===== src/rtl/uart_tx_fifo.sv =====
// Buffered 8N1 UART transmitter: a push-side FIFO feeding a bit-timing FSM
// that serialises each byte LSB first onto a registered UART_TX line.
module uart_tx_fifo #(
    parameter int CYCLES_PER_BIT = 868,
    parameter int DEPTH_LOG2     = 4
) (
    input  logic                  CLK,
    input  logic                  RST,
    input  logic [7:0]            DATA,
    input  logic                  VALID,
    output logic                  FULL,
    output logic [DEPTH_LOG2:0]   COUNT,
    output logic                  BUSY,
    output logic                  DONE,
    output logic                  OVERFLOW,
    output logic                  UART_TX
);

    localparam int DEPTH = 1 << DEPTH_LOG2;
    localparam int TW    = $clog2(CYCLES_PER_BIT);

    localparam logic [TW-1:0]       BIT_LAST    = TW'(CYCLES_PER_BIT - 1);
    localparam logic [TW-1:0]       BIT_PRELAST = TW'(CYCLES_PER_BIT - 2);
    localparam logic [DEPTH_LOG2:0] DEPTH_COUNT = {1'b1, {DEPTH_LOG2{1'b0}}};

    typedef enum logic [1:0] {
        S_IDLE,
        S_START,
        S_DATA,
        S_STOP
    } state_t;

    logic [7:0]            mem [0:DEPTH-1];
    logic [DEPTH_LOG2-1:0] wr_ptr_reg;
    logic [DEPTH_LOG2-1:0] rd_ptr_reg;
    logic [DEPTH_LOG2:0]   count_reg;
    logic [DEPTH_LOG2:0]   count_next;
    logic                  full_reg;
    logic                  overflow_reg;

    state_t                state_reg;
    logic [TW-1:0]         timer_reg;
    logic [2:0]            bit_idx_reg;
    logic [7:0]            shift_reg;
    logic                  tx_reg;
    logic                  busy_reg;
    logic                  done_reg;

    logic                  push;
    logic                  pop;
    logic                  bit_end;
    logic                  fifo_has_data;

    // Acceptance looks only at the pre-edge FULL, so a same-edge pop never frees a slot early.
    assign push          = VALID && !full_reg;
    assign fifo_has_data = (count_reg != '0);
    assign bit_end       = (timer_reg == BIT_LAST);
    assign pop           = fifo_has_data &&
                           ((state_reg == S_IDLE) || ((state_reg == S_STOP) && bit_end));

    always_comb begin
        count_next = count_reg;
        case ({push, pop})
            2'b10:   count_next = count_reg + 1'b1;
            2'b01:   count_next = count_reg - 1'b1;
            default: count_next = count_reg;
        endcase
    end

    // Storage array kept free of reset so it maps onto block RAM.
    always_ff @(posedge CLK) begin
        if (push) begin
            mem[wr_ptr_reg] <= DATA;
        end
    end

    always_ff @(posedge CLK) begin
        if (RST) begin
            wr_ptr_reg   <= '0;
            rd_ptr_reg   <= '0;
            count_reg    <= '0;
            full_reg     <= 1'b0;
            overflow_reg <= 1'b0;
        end else begin
            if (push) begin
                wr_ptr_reg <= wr_ptr_reg + 1'b1;
            end
            if (pop) begin
                rd_ptr_reg <= rd_ptr_reg + 1'b1;
            end
            count_reg <= count_next;
            full_reg  <= (count_next == DEPTH_COUNT);
            if (VALID && full_reg) begin
                overflow_reg <= 1'b1;
            end
        end
    end

    always_ff @(posedge CLK) begin
        if (RST) begin
            state_reg   <= S_IDLE;
            timer_reg   <= '0;
            bit_idx_reg <= '0;
            shift_reg   <= '0;
            tx_reg      <= 1'b1;
            busy_reg    <= 1'b0;
            done_reg    <= 1'b0;
        end else begin
            done_reg <= 1'b0;
            case (state_reg)
                S_IDLE: begin
                    tx_reg    <= 1'b1;
                    timer_reg <= '0;
                    if (pop) begin
                        shift_reg <= mem[rd_ptr_reg];
                        state_reg <= S_START;
                        tx_reg    <= 1'b0;
                        busy_reg  <= 1'b1;
                    end
                end

                S_START: begin
                    if (bit_end) begin
                        timer_reg   <= '0;
                        bit_idx_reg <= '0;
                        state_reg   <= S_DATA;
                        tx_reg      <= shift_reg[0];
                    end else begin
                        timer_reg <= timer_reg + 1'b1;
                    end
                end

                S_DATA: begin
                    if (bit_end) begin
                        timer_reg <= '0;
                        if (bit_idx_reg == 3'd7) begin
                            state_reg <= S_STOP;
                            tx_reg    <= 1'b1;
                        end else begin
                            shift_reg   <= shift_reg >> 1;
                            tx_reg      <= shift_reg[1];
                            bit_idx_reg <= bit_idx_reg + 1'b1;
                        end
                    end else begin
                        timer_reg <= timer_reg + 1'b1;
                    end
                end

                S_STOP: begin
                    // DONE is registered, so it is raised one cycle ahead to land in the last stop cycle.
                    if (timer_reg == BIT_PRELAST) begin
                        done_reg <= 1'b1;
                    end
                    if (bit_end) begin
                        timer_reg <= '0;
                        if (pop) begin
                            shift_reg <= mem[rd_ptr_reg];
                            state_reg <= S_START;
                            tx_reg    <= 1'b0;
                        end else begin
                            state_reg <= S_IDLE;
                            busy_reg  <= 1'b0;
                        end
                    end else begin
                        timer_reg <= timer_reg + 1'b1;
                    end
                end

                default: begin
                    state_reg <= S_IDLE;
                    tx_reg    <= 1'b1;
                    busy_reg  <= 1'b0;
                end
            endcase
        end
    end

    assign FULL     = full_reg;
    assign COUNT    = count_reg;
    assign BUSY     = busy_reg;
    assign DONE     = done_reg;
    assign OVERFLOW = overflow_reg;
    assign UART_TX  = tx_reg;

endmodule


===== config.mk =====
export PLATFORM = asap7
export DESIGN_NAME = uart_tx_fifo
export DESIGN_NICKNAME = d
export VERILOG_FILES = /design/src/rtl/uart_tx_fifo.sv
export SDC_FILE = /design/constraint.sdc
export NUM_CORES = 1
export LEC_CHECK = 0
export BUFFER_PORTS_ARGS = -buffer_cell BUFx4_ASAP7_75t_R
export CORE_UTILIZATION = 34
export CORNER = WC
export DETAILED_ROUTE_END_ITERATION = 16
export GPL_TIMING_DRIVEN = 0
export PLACE_DENSITY = 0.59
export RECOVER_POWER = 100
export SYNTH_ARGS = -nofsm -noshare
export SYNTH_HDL_FRONTEND = slang
export SYNTH_SLANG_ARGS = --single-unit

===== constraint.sdc =====
# times in ps, capacitances in fF
create_clock -name CLK -period 1030 [get_ports CLK]
set_input_delay 51.5 -clock CLK [delete_from_list [all_inputs] [get_ports CLK]]
set_output_delay 51.5 -clock CLK [all_outputs]
set_load 2 [all_outputs]

==> results of run 1 <==
path summary, 6_finish.rpt:
kind / end / from / depth (start not counted) / slack [ps]
worst max-delay path: FULL / COUNT[2] / 13 / 287
worst min-delay path: mem[12][1] / DATA[1] / 3 / 9
worst max register to register: FULL / COUNT[2] / 13 / 287
worst min register to register: bit_idx_reg[1] / bit_idx_reg[1] / 1 / 92
through the flow:
step	instance area [um2]	hold WS (ps)	cells	setup slack, ps	utilization
6_report	132	9.42	1162	287	0.380
2_1_floorplan	120	64.2	956	372	-
3_5_place_dp	126	93.4	1113	328	0.362
3_3_place_gp	126	92.7	1113	335	0.362
4_1_cts	133	3.24	1156	320	0.380
5_1_grt	132	0.209	1162	250	0.380
power by group through the flow:
stage	registers [mW]	logic, mW	clock network, mW
final	0.227	0.202	0.137
after detailed placement	0.233	0.202	0
after global routing	0.229	0.211	0.143
after floorplan	0.231	0.169	0
after global placement	0.233	0.202	0
after CTS	0.228	0.203	0.138
logic make-up after synthesis:
| logic type | Yosys count | synth area share |
|---|---|---|
| AO/OA/AOI/OAI | 260 | 0.226 |
| buffers and inverters | 167 | 0.0818 |
| flip-flops | 173 | 0.419 |
| adder cells (fa/ha/maj) | 2 | 0.00339 |
| AND/OR/NAND/NOR | 341 | 0.253 |
| XOR/XNOR | 13 | 0.0173 |
cell type report:
type,instances,area (um2)
plain buffers,77,5.61
clock buffers,25,4.80
clock inverters,6,0.539
fillers,1745,217
inverters,90,3.94
multi-input cells,616,59.9
flip-flops and latches,173,50.4
well taps,138,4.02
repair buffers,37,3.25
repair_timing:
item,4_1_cts,5_1_grt
endpoints found under the hold margin,56,14
setup buffers,0,0
setup endpoints to repair,0,0
hold buffers,12,6
per-layer routing:
metal | GRT usage | wire (um) | part of all wire | vias to the layer above
M1 | - | - | - | 3301
M2 | 0.199 | 1220 | 0.44 | 4730
M3 | 0.149 | 1300 | 0.47 | 379
M4 | 0.0228 | 238 | 0.085 | 37
M5 | 0.0113 | 28 | 0.010 | 2
M6 | 0 | 0 | 0 | 0
M7 | 0 | 0 | 0 | -
cells in the final DEF (no fill, tap or decap), types with 3 or more instances in the layout:
cell	synthesis	routed
BUFx10	0	19
DFFHQNx1	173	173
INVx1	90	90
OR3x1	48	48
NOR2x1	60	60
AO21x1	82	82
BUFx4	0	20
INVx3	0	3
AND2x2	21	21
XOR2x2	6	6
BUFx2	71	97
AO32x1	5	5
AND3x1	52	52
OA211x2	68	68
OA21x2	80	80
AOI21x1	10	10
OR4x1	4	4
XNOR2x2	7	7
AOI211x1	4	4
AND4x1	6	6
OAI21x1	6	6
OR2x2	6	6
NAND2x1	138	138
tightest hold or removal path, stage by stage:
cell    delay, ps
BUFx2          23
BUFx4          48
AO21x1         36
==> results.json, run 1 <==
{
  "synth_area_leaders": "DFFHQNx1, NAND2x1, OA21x2",
  "power_switching_mw": 0.175,
  "worst_setup_path_end_kind": "register",
  "total_leakage_power_nw": 1690,
  "hold_viol_final": 0,
  "setup_tns_ps": 0,
  "htreeDepth": 4,
  "avgSynthCellArea_um2": 0.126,
  "dp_hpwl_um": 1980,
  "die_h_um": 20.8,
  "num_rows": 69,
  "cts_tree": "done",
  "power_frac_seq": 0.402,
  "grt-ovfl-total": 0,
  "die_w_um": 20.8,
  "syn-num-nets": 969,
  "portBuffers": 19,
  "crit_chain": "AND5x1 > AOI211x1 > AND3x1 > BUFx2 > FAx1 > INVx1 > FAx1 > XOR2x2 > AOI211x1 > AO21x1 > AO32x1 > OA211x2 > BUFx2",
  "slew_viol_final": 0,
  "synth-seq-cells": 173,
  "synthFlopType": "DFFHQNx1",
  "p_total_mw": 0.566,
  "via_per_inst": 7.27,
  "drcViolationCount": 0,
  "yosysMostFrequentCell": "DFFHQNx1",
  "insertion_delay_ps": 129,
  "cp_num_buf_inv": 3,
  "period_share": 0.721,
  "clock-root-buffer": "BUFx4",
  "cts_made_buffers": 17,
  "coreArea_um2": 349,
  "grt_pass1_wl_um": 4160,
  "syn-cell-area_um2": 120,
  "ctsResizeCount": 0,
  "dieArea_um2": 433,
  "yosys_warnings": 1,
  "rsz0062_at_grt": "false",
  "wl_per_cell_um": 2.40,
  "p_sw_frac": 0.309,
  "yosysSeqAreaShare": 0.419,
  "path_delay_family": "compound AO/OA/AOI/OAI gates",
  "internal_power_mw": 0.389,
  "grt_usage": 0.0785,
  "slew_headroom": 0.565,
  "drt_wl_total_um": 2790,
  "clockBufferDepth": 2,
  "synth_top_area_cell": "DFFHQNx1",
  "n_antenna_cell": 0,
  "path_class": "reg -> reg",
  "ys_types": 34,
  "path_clk_slew_ps": 26,
  "status": "finished, final reports clean",
  "io_pins": 21,
  "vias": 8449,
  "worstPathRequired_ps": 1149,
  "dr.pass1.iters": 4,
  "fmax_mhz": 1350,
  "first_global_vias": 7393,
  "synth_commonest_cells": "DFFHQNx1, NAND2x1, INVx1",
  "combPwrFrac": 0.357,
  "worst_ir_drop_vdd_mv": 1.20,
  "worstMarginPinSlew_ps": 139,
  "worstHoldPathType": "in -> reg",
  "slowest_delay_ps": 107,
  "skew_ps": 9.39,
  "async_flop_share": 0,
  "arrival_ps": 862,
  "area_growth_pct": 10.1,
  "setup_viol": 0,
  "grt_max_degree": 17,
  "synthCells": 956,
  "nets": 1025,
  "drive_above_1_share": 0.327,
  "clkSinkCount": 173,
  "first_iter_violations": 293,
  "routabilityCongestion": 0.597,
  "post-route-min-period_ps": 743,
  "powerDensity_mw_per_mm2": 4270,
  "initial_core_util": 0.345,
  "startpoint_type": "register",
  "antenna_left": 0,
  "crit_fanout": 6,
  "synth_top_area_share": 0.419,
  "clockPowerShare": 0.242,
  "timing.max_cap.violations": 0,
  "largest_register_ffs": 128,
  "cp_slowest_cell": "DFFHQNx1"
}
(Power assumes the default switching activity.)
==> run 2: changes to the inputs <==
- ABC_AREA: not set -> 1
- PLACE_DENSITY: 0.59 -> 0.61
- clock period: 1030 -> 640 ps (I/O delays scaled with it)
==> run 2 against run 1 <==
- cell area down 1.0%
- utilization up 0.72 points
- non-clock buffer count up 7
- fmax up 21%
- via count down 3.2%
- total power up 77%
- clock skew down 0.63 ps
- global-route usage about the same
- die area down 2.8%
- critical path depth unchanged
- clock power up 78%
- sequential share of layout area up 0.40 points
==> results.json, run 2 <==
{
  "final_cell_mix": "AO21x1, DFFHQNx1, NOR2x1",
  "antenna_left": 0,
  "post-route-min-period_ps": 611,
  "yosysMostFrequentCell": "AO21x1",
  "ctsResizeCount": 0,
  "clockBufferDepth": 2,
  "cts_tree": "done",
  "r2r-start": "state_reg[1]",
  "clock-root-buffer": "BUFx4",
  "skew_ps": 8.75,
  "io_pins": 21,
  "drt_wl_total_um": 2670,
  "dr.pass1.iters": 4,
  "synthCells": 920,
  "place_inst": 1075,
  "powerDensity_mw_per_mm2": 7640,
  "fin_cells": 1138,
  "async_flop_share": 0,
  "yosys_warnings": 1,
  "drcViolationCount": 0,
  "synth-seq-cells": 173,
  "final_common_cell": "AO21x1",
  "holdPathStages": 5,
  "num_rows": 68,
  "placed_area_um2": 123,
  "setup_viol": 0,
  "multi_input_area_um2": 58.2,
  "reg2reg_to": "FULL",
  "top_usage_layer": "M2",
  "drive_above_1_share": 0.236,
  "via_per_inst": 7.19,
  "routabilityCongestion": 0.563,
  "avgSynthCellArea_um2": 0.127,
  "area_growth_pct": 12.5,
  "path_clk_slew_ps": 26,
  "crit_fanout": 10,
  "syn-num-nets": 933,
  "worst_setup_path_end_kind": "register",
  "grt_use_m4": 0.0243,
  "cts_made_buffers": 17,
  "grt_max_degree": 17,
  "reg2reg_depth": 13,
  "yosysSeqAreaShare": 0.433,
  "portBuffers": 19,
  "fin_hold_ws_ps": 16.0,
  "timing.max_cap.violations": 0,
  "worstHoldPathType": "in -> reg",
  "m2_usage": 0.184,
  "nets": 1002,
  "grt_usage": 0.0781,
  "rsz0062_at_grt": "false",
  "critPathLaunch": "state_reg[1]",
  "worstMarginPinSlew_ps": 142,
  "total_leakage_power_nw": 1620,
  "worstPathRequired_ps": 756,
  "arrival_ps": 727,
  "slew_headroom": 0.555,
  "clkSinkCount": 173,
  "ys_types": 29,
  "htreeDepth": 4,
  "worst_ir_drop_vdd_mv": 2.69,
  "status": "finished, final reports clean",
  "grt-ovfl-total": 0,
  "dp_hpwl_um": 1810,
  "vias": 8177,
  "path_class": "reg -> reg",
  "largest_register_ffs": 128,
  "die_h_um": 20.5,
  "m3_usage": 0.158,
  "slew_viol_final": 0,
  "initial_core_util": 0.344,
  "die_w_um": 20.5,
  "dieArea_um2": 421,
  "wl_per_cell_um": 2.34,
  "syn-cell-area_um2": 117,
  "regArea_um2": 50.4,
  "postLayoutCellArea_um2": 131,
  "period_share": 0.955,
  "synth_area_leaders": "DFFHQNx1, AO21x1, NOR2x1",
  "synth_top_area_share": 0.433,
  "first_iter_violations": 170,
  "startpoint_type": "register",
  "coreArea_um2": 339,
  "crit_end": "FULL",
  "synth_commonest_cells": "AO21x1, DFFHQNx1, NOR2x1",
  "synthFlopType": "DFFHQNx1",
  "first_global_vias": 7234,
  "hold_viol_final": 0,
  "n_antenna_cell": 0,
  "fmax_mhz": 1640,
  "fillCellCount": 1649,
  "ff2ff_setup_slack_ps": 29,
  "grt_pass1_wl_um": 3970,
  "synth_top_area_cell": "DFFHQNx1",
  "insertion_delay_ps": 127
}
[run 2: cell families after synthesis]
group           synth area share
compound gates             0.281
simple gates               0.215
flops                      0.433
buf+inv                   0.0661
fa+ha+maj                0.00350
xor+xnor                 0.00138
[run 2: area by class of cell]
| cell class | instances | area share |
|---|---|---|
| clock buffers | 23 | 0.0387 |
| repair buffers | 50 | 0.0320 |
| multi-input cells | 626 | 0.444 |
| well taps | 136 | 0.0302 |
| plain buffers | 71 | 0.0400 |
| flip-flops and latches | 173 | 0.385 |
| inverters | 50 | 0.0177 |
| clock inverters | 9 | 0.0123 |
[run 2: per-stage QoR]
step | power (mW) | setup slack (ps) | setup TNS [ps] | utilization
global placement | 0.756 | -38.5 | -72.0 | 0.361
detailed placement | 0.757 | -45.5 | -90.6 | 0.361
global route | 1.03 | 2.41 | 0 | 0.387
CTS | 0.998 | 13.0 | 0 | 0.386
floorplan | 0.696 | 18.4 | 0 | -
finish | 1.00 | 28.6 | 0 | 0.387
[run 2: repair_timing]
action | in CTS | in global routing
hold buffers | 22 | 1
endpoints found under the setup margin | 3 | 1
pin swaps | 1 | 2
setup buffers | 3 | 5
hold endpoints to repair | 56 | 1
[run 2: how the worst min path moves through the flow]
| stage | startpoint | end |
|---|---|---|
| floorplan | DATA[7] | mem[0][7] |
| global placement | RST | bit_idx_reg[1] |
| detailed placement | RST | bit_idx_reg[1] |
| CTS | VALID | OVERFLOW |
| global route | DATA[6] | mem[9][6] |
| finish | RST | bit_idx_reg[2] |
[run 2: critical path, cell delays in order (launching register included)]
cell      delay (ps)
DFFHQNx1          98
INVx4             26
NAND2x2           35
INVx4             32
NOR2x2            27
NAND3x2           37
NOR2x2            32
FAx1              43
INVx1             37
FAx1             113
OAI21x1           25
OAI21x1           33
NAND3x1           35
NOR3x1            23
[run 2: power by group]
part	switching [mW]	total (mW)	internal, mW
clock	0.105	0.244	0.139
sequential	0.0335	0.374	0.340
combinational	0.187	0.384	0.196
[run 2: per-layer routing]
layer	vias up	wire, um
M1	3220	-
M7	-	0
M3	389	1300
M5	2	30
M4	37	231
M6	0	1
M2	4529	1110
==> run 3: changes to the inputs <==
- ABC_AREA: 1 -> 0
- clock period: 640 -> 540 ps (I/O delays scaled with it)
==> run 3 against run 2 <==
- the flow now finishes with violations (negative setup slack)
- combinational power increased by 4%
- clock power rose by 28%
- clock skew increased by 1.9 ps
- via count increased by 5.6%
- routed wire length up 6.5%
- cell count increased by 4.1%
- hold slack got worse by 2.4 ps
- clock-buffer cell count increased by 4
- fmax increased by 5.9%
- die area rose by 2.9%
- critical path depth fell by 2
- utilization up 0.30 points
- critical endpoint unchanged
- largest power group is now registers
- highest routed layer unchanged
==> results.json, run 3 (synthesis results as in run 1) <==
{
  "fin_hold_ws_ps": 13.6,
  "cts_tree": "done",
  "critPathLaunch": "state_reg[0]",
  "io_pins": 21,
  "layout_setup_ws_ps": -37.6,
  "wl_per_cell_um": 2.40,
  "clkSinkCount": 173,
  "nets": 1047,
  "clock-root-buffer": "BUFx4",
  "first_global_vias": 7602,
  "insertion_delay_ps": 129,
  "path_class": "reg -> reg",
  "setup_viol": 2,
  "post-route-util": 0.390,
  "via_per_inst": 7.28,
  "reg2reg_to": "FULL",
  "coreArea_um2": 349,
  "holdPathStages": 4,
  "fmax_mhz": 1730,
  "ff2ff_setup_slack_ps": -38,
  "path_clk_slew_ps": 27,
  "arrival_ps": 694,
  "skew_ps": 10.6,
  "worstPathRequired_ps": 656,
  "status": "finished with violations",
  "violations": "negative setup slack",
  "timing.max_cap.violations": 0,
  "rsz0062_at_grt": "true",
  "worstHoldPathType": "in -> reg",
  "final_common_cell": "DFFHQNx1",
  "antenna_left": 0,
  "dr.pass1.iters": 4,
  "largest_register_ffs": 128,
  "grt_pass1_wl_um": 4250,
  "worst_setup_path_end_kind": "register",
  "die_w_um": 20.8,
  "dieArea_um2": 433,
  "r2r-start": "state_reg[0]",
  "cts_made_buffers": 17,
  "crit_fanout": 4,
  "htreeDepth": 4,
  "period_share": 1.07,
  "reg2reg_depth": 11,
  "die_h_um": 20.8,
  "grt_usage": 0.0799,
  "slew_viol_final": 0,
  "portBuffers": 19,
  "powerDensity_mw_per_mm2": 8410,
  "slew_headroom": 0.581,
  "p_total_mw": 1.14,
  "drt_wl_total_um": 2840,
  "drcViolationCount": 0,
  "vias": 8632,
  "startpoint_type": "register",
  "routabilityCongestion": 0.584,
  "area_growth_pct": 13.0,
  "total_leakage_power_nw": 1760,
  "clockBufferDepth": 2,
  "post-route-min-period_ps": 578,
  "dp_hpwl_um": 1950,
  "first_iter_violations": 247,
  "hold_viol_final": 0,
  "worstMarginPinSlew_ps": 134,
  "final_cell_mix": "DFFHQNx1, NAND2x1, BUFx2",
  "worstHoldEndpoint": "mem[8][7]",
  "grt_max_degree": 17,
  "drive_above_1_share": 0.345,
  "hold_start": "DATA[7]",
  "num_rows": 69,
  "initial_core_util": 0.345,
  "worst_ir_drop_vdd_mv": 2.98,
  "grt-ovfl-total": 0,
  "n_antenna_cell": 0
}
-- run 3: cell count changes in the layout (fill, tap and decap cells not counted), moves of 28 or more --
cell,change
AO21x1,-187
NAND2x1,+75
OA211x2,+65
NOR2x1,-51
INVx1,+45
OA21x2,+33
OR3x1,+28
-- run 3: per-layer routing --
| metal | global-route usage | vias to the layer above | part of all wire | wire (um) |
|---|---|---|---|---|
| M3 | 0.154 | 448 | 0.47 | 1340 |
| M6 | 0.00189 | 0 | 0.0025 | 7 |
| M5 | 0.0120 | 2 | 0.0095 | 27 |
| M2 | 0.202 | 4812 | 0.43 | 1220 |
| M7 | 0 | - | 0 | 0 |
| M1 | - | 3346 | - | - |
| M4 | 0.0192 | 24 | 0.087 | 248 |
-- run 3: how the worst max path moves through the flow --
stage,to,slack (ps)
global placement,FULL,-155
global route,FULL,-61
CTS,FULL,-52
detailed placement,FULL,-159
finish,FULL,-38
floorplan,FULL,-118
-- run 3: per-stage QoR --
| step | setup slack [ps] | TNS [ps] | instance area [um2] | std cells |
|---|---|---|---|---|
| 3_5_place_dp | -159 | -298 | 126 | 1113 |
| 6_report | -37.6 | -49.2 | 136 | 1185 |
| 4_1_cts | -52.3 | -85.6 | 136 | 1184 |
| 3_3_place_gp | -155 | -281 | 126 | 1113 |
| 5_1_grt | -61.3 | -146 | 136 | 1185 |
| 2_1_floorplan | -118 | -178 | 120 | 956 |
-- run 3: final cells by class --
class	count	area, um2
sequential	173	50.4
clock inverter	5	0.714
fill	1744	213
inverter	90	3.94
buffer	75	5.63
clock buffer	27	6.17
timing repair buffer	61	5.00
multi-input combinational	616	60.1
tap	138	4.02
-- run 3: critical path, cell delays in order, from the launching register on --
cell and delay, ps:
DFFHQNx1 106, XOR2x2 58, AOI211x1 31, AND3x2 54, FAx1 33, INVx1 31
FAx1 37, XOR2x2 62, AOI211x1 16, AO21x1 38, AO32x1 46, OA211x2 54
-- run 3: report_power, final --
part           leakage, nW  internal, mW  total [mW]  switching, mW
Clock                  139         0.194       0.313          0.119
Combinational         1100         0.211       0.399          0.187
Sequential             521         0.394       0.432         0.0381
Total                 1760         0.799        1.14          0.344
-- run 3: repair_timing --
item | CTS | global route
setup buffers | 18 | 2
setup endpoints to repair | 3 | 2
endpoints found under the hold margin | 57 | 0
hold buffers | 22 | 0
pin swaps | 8 | 6
resized for setup | 1 | 3
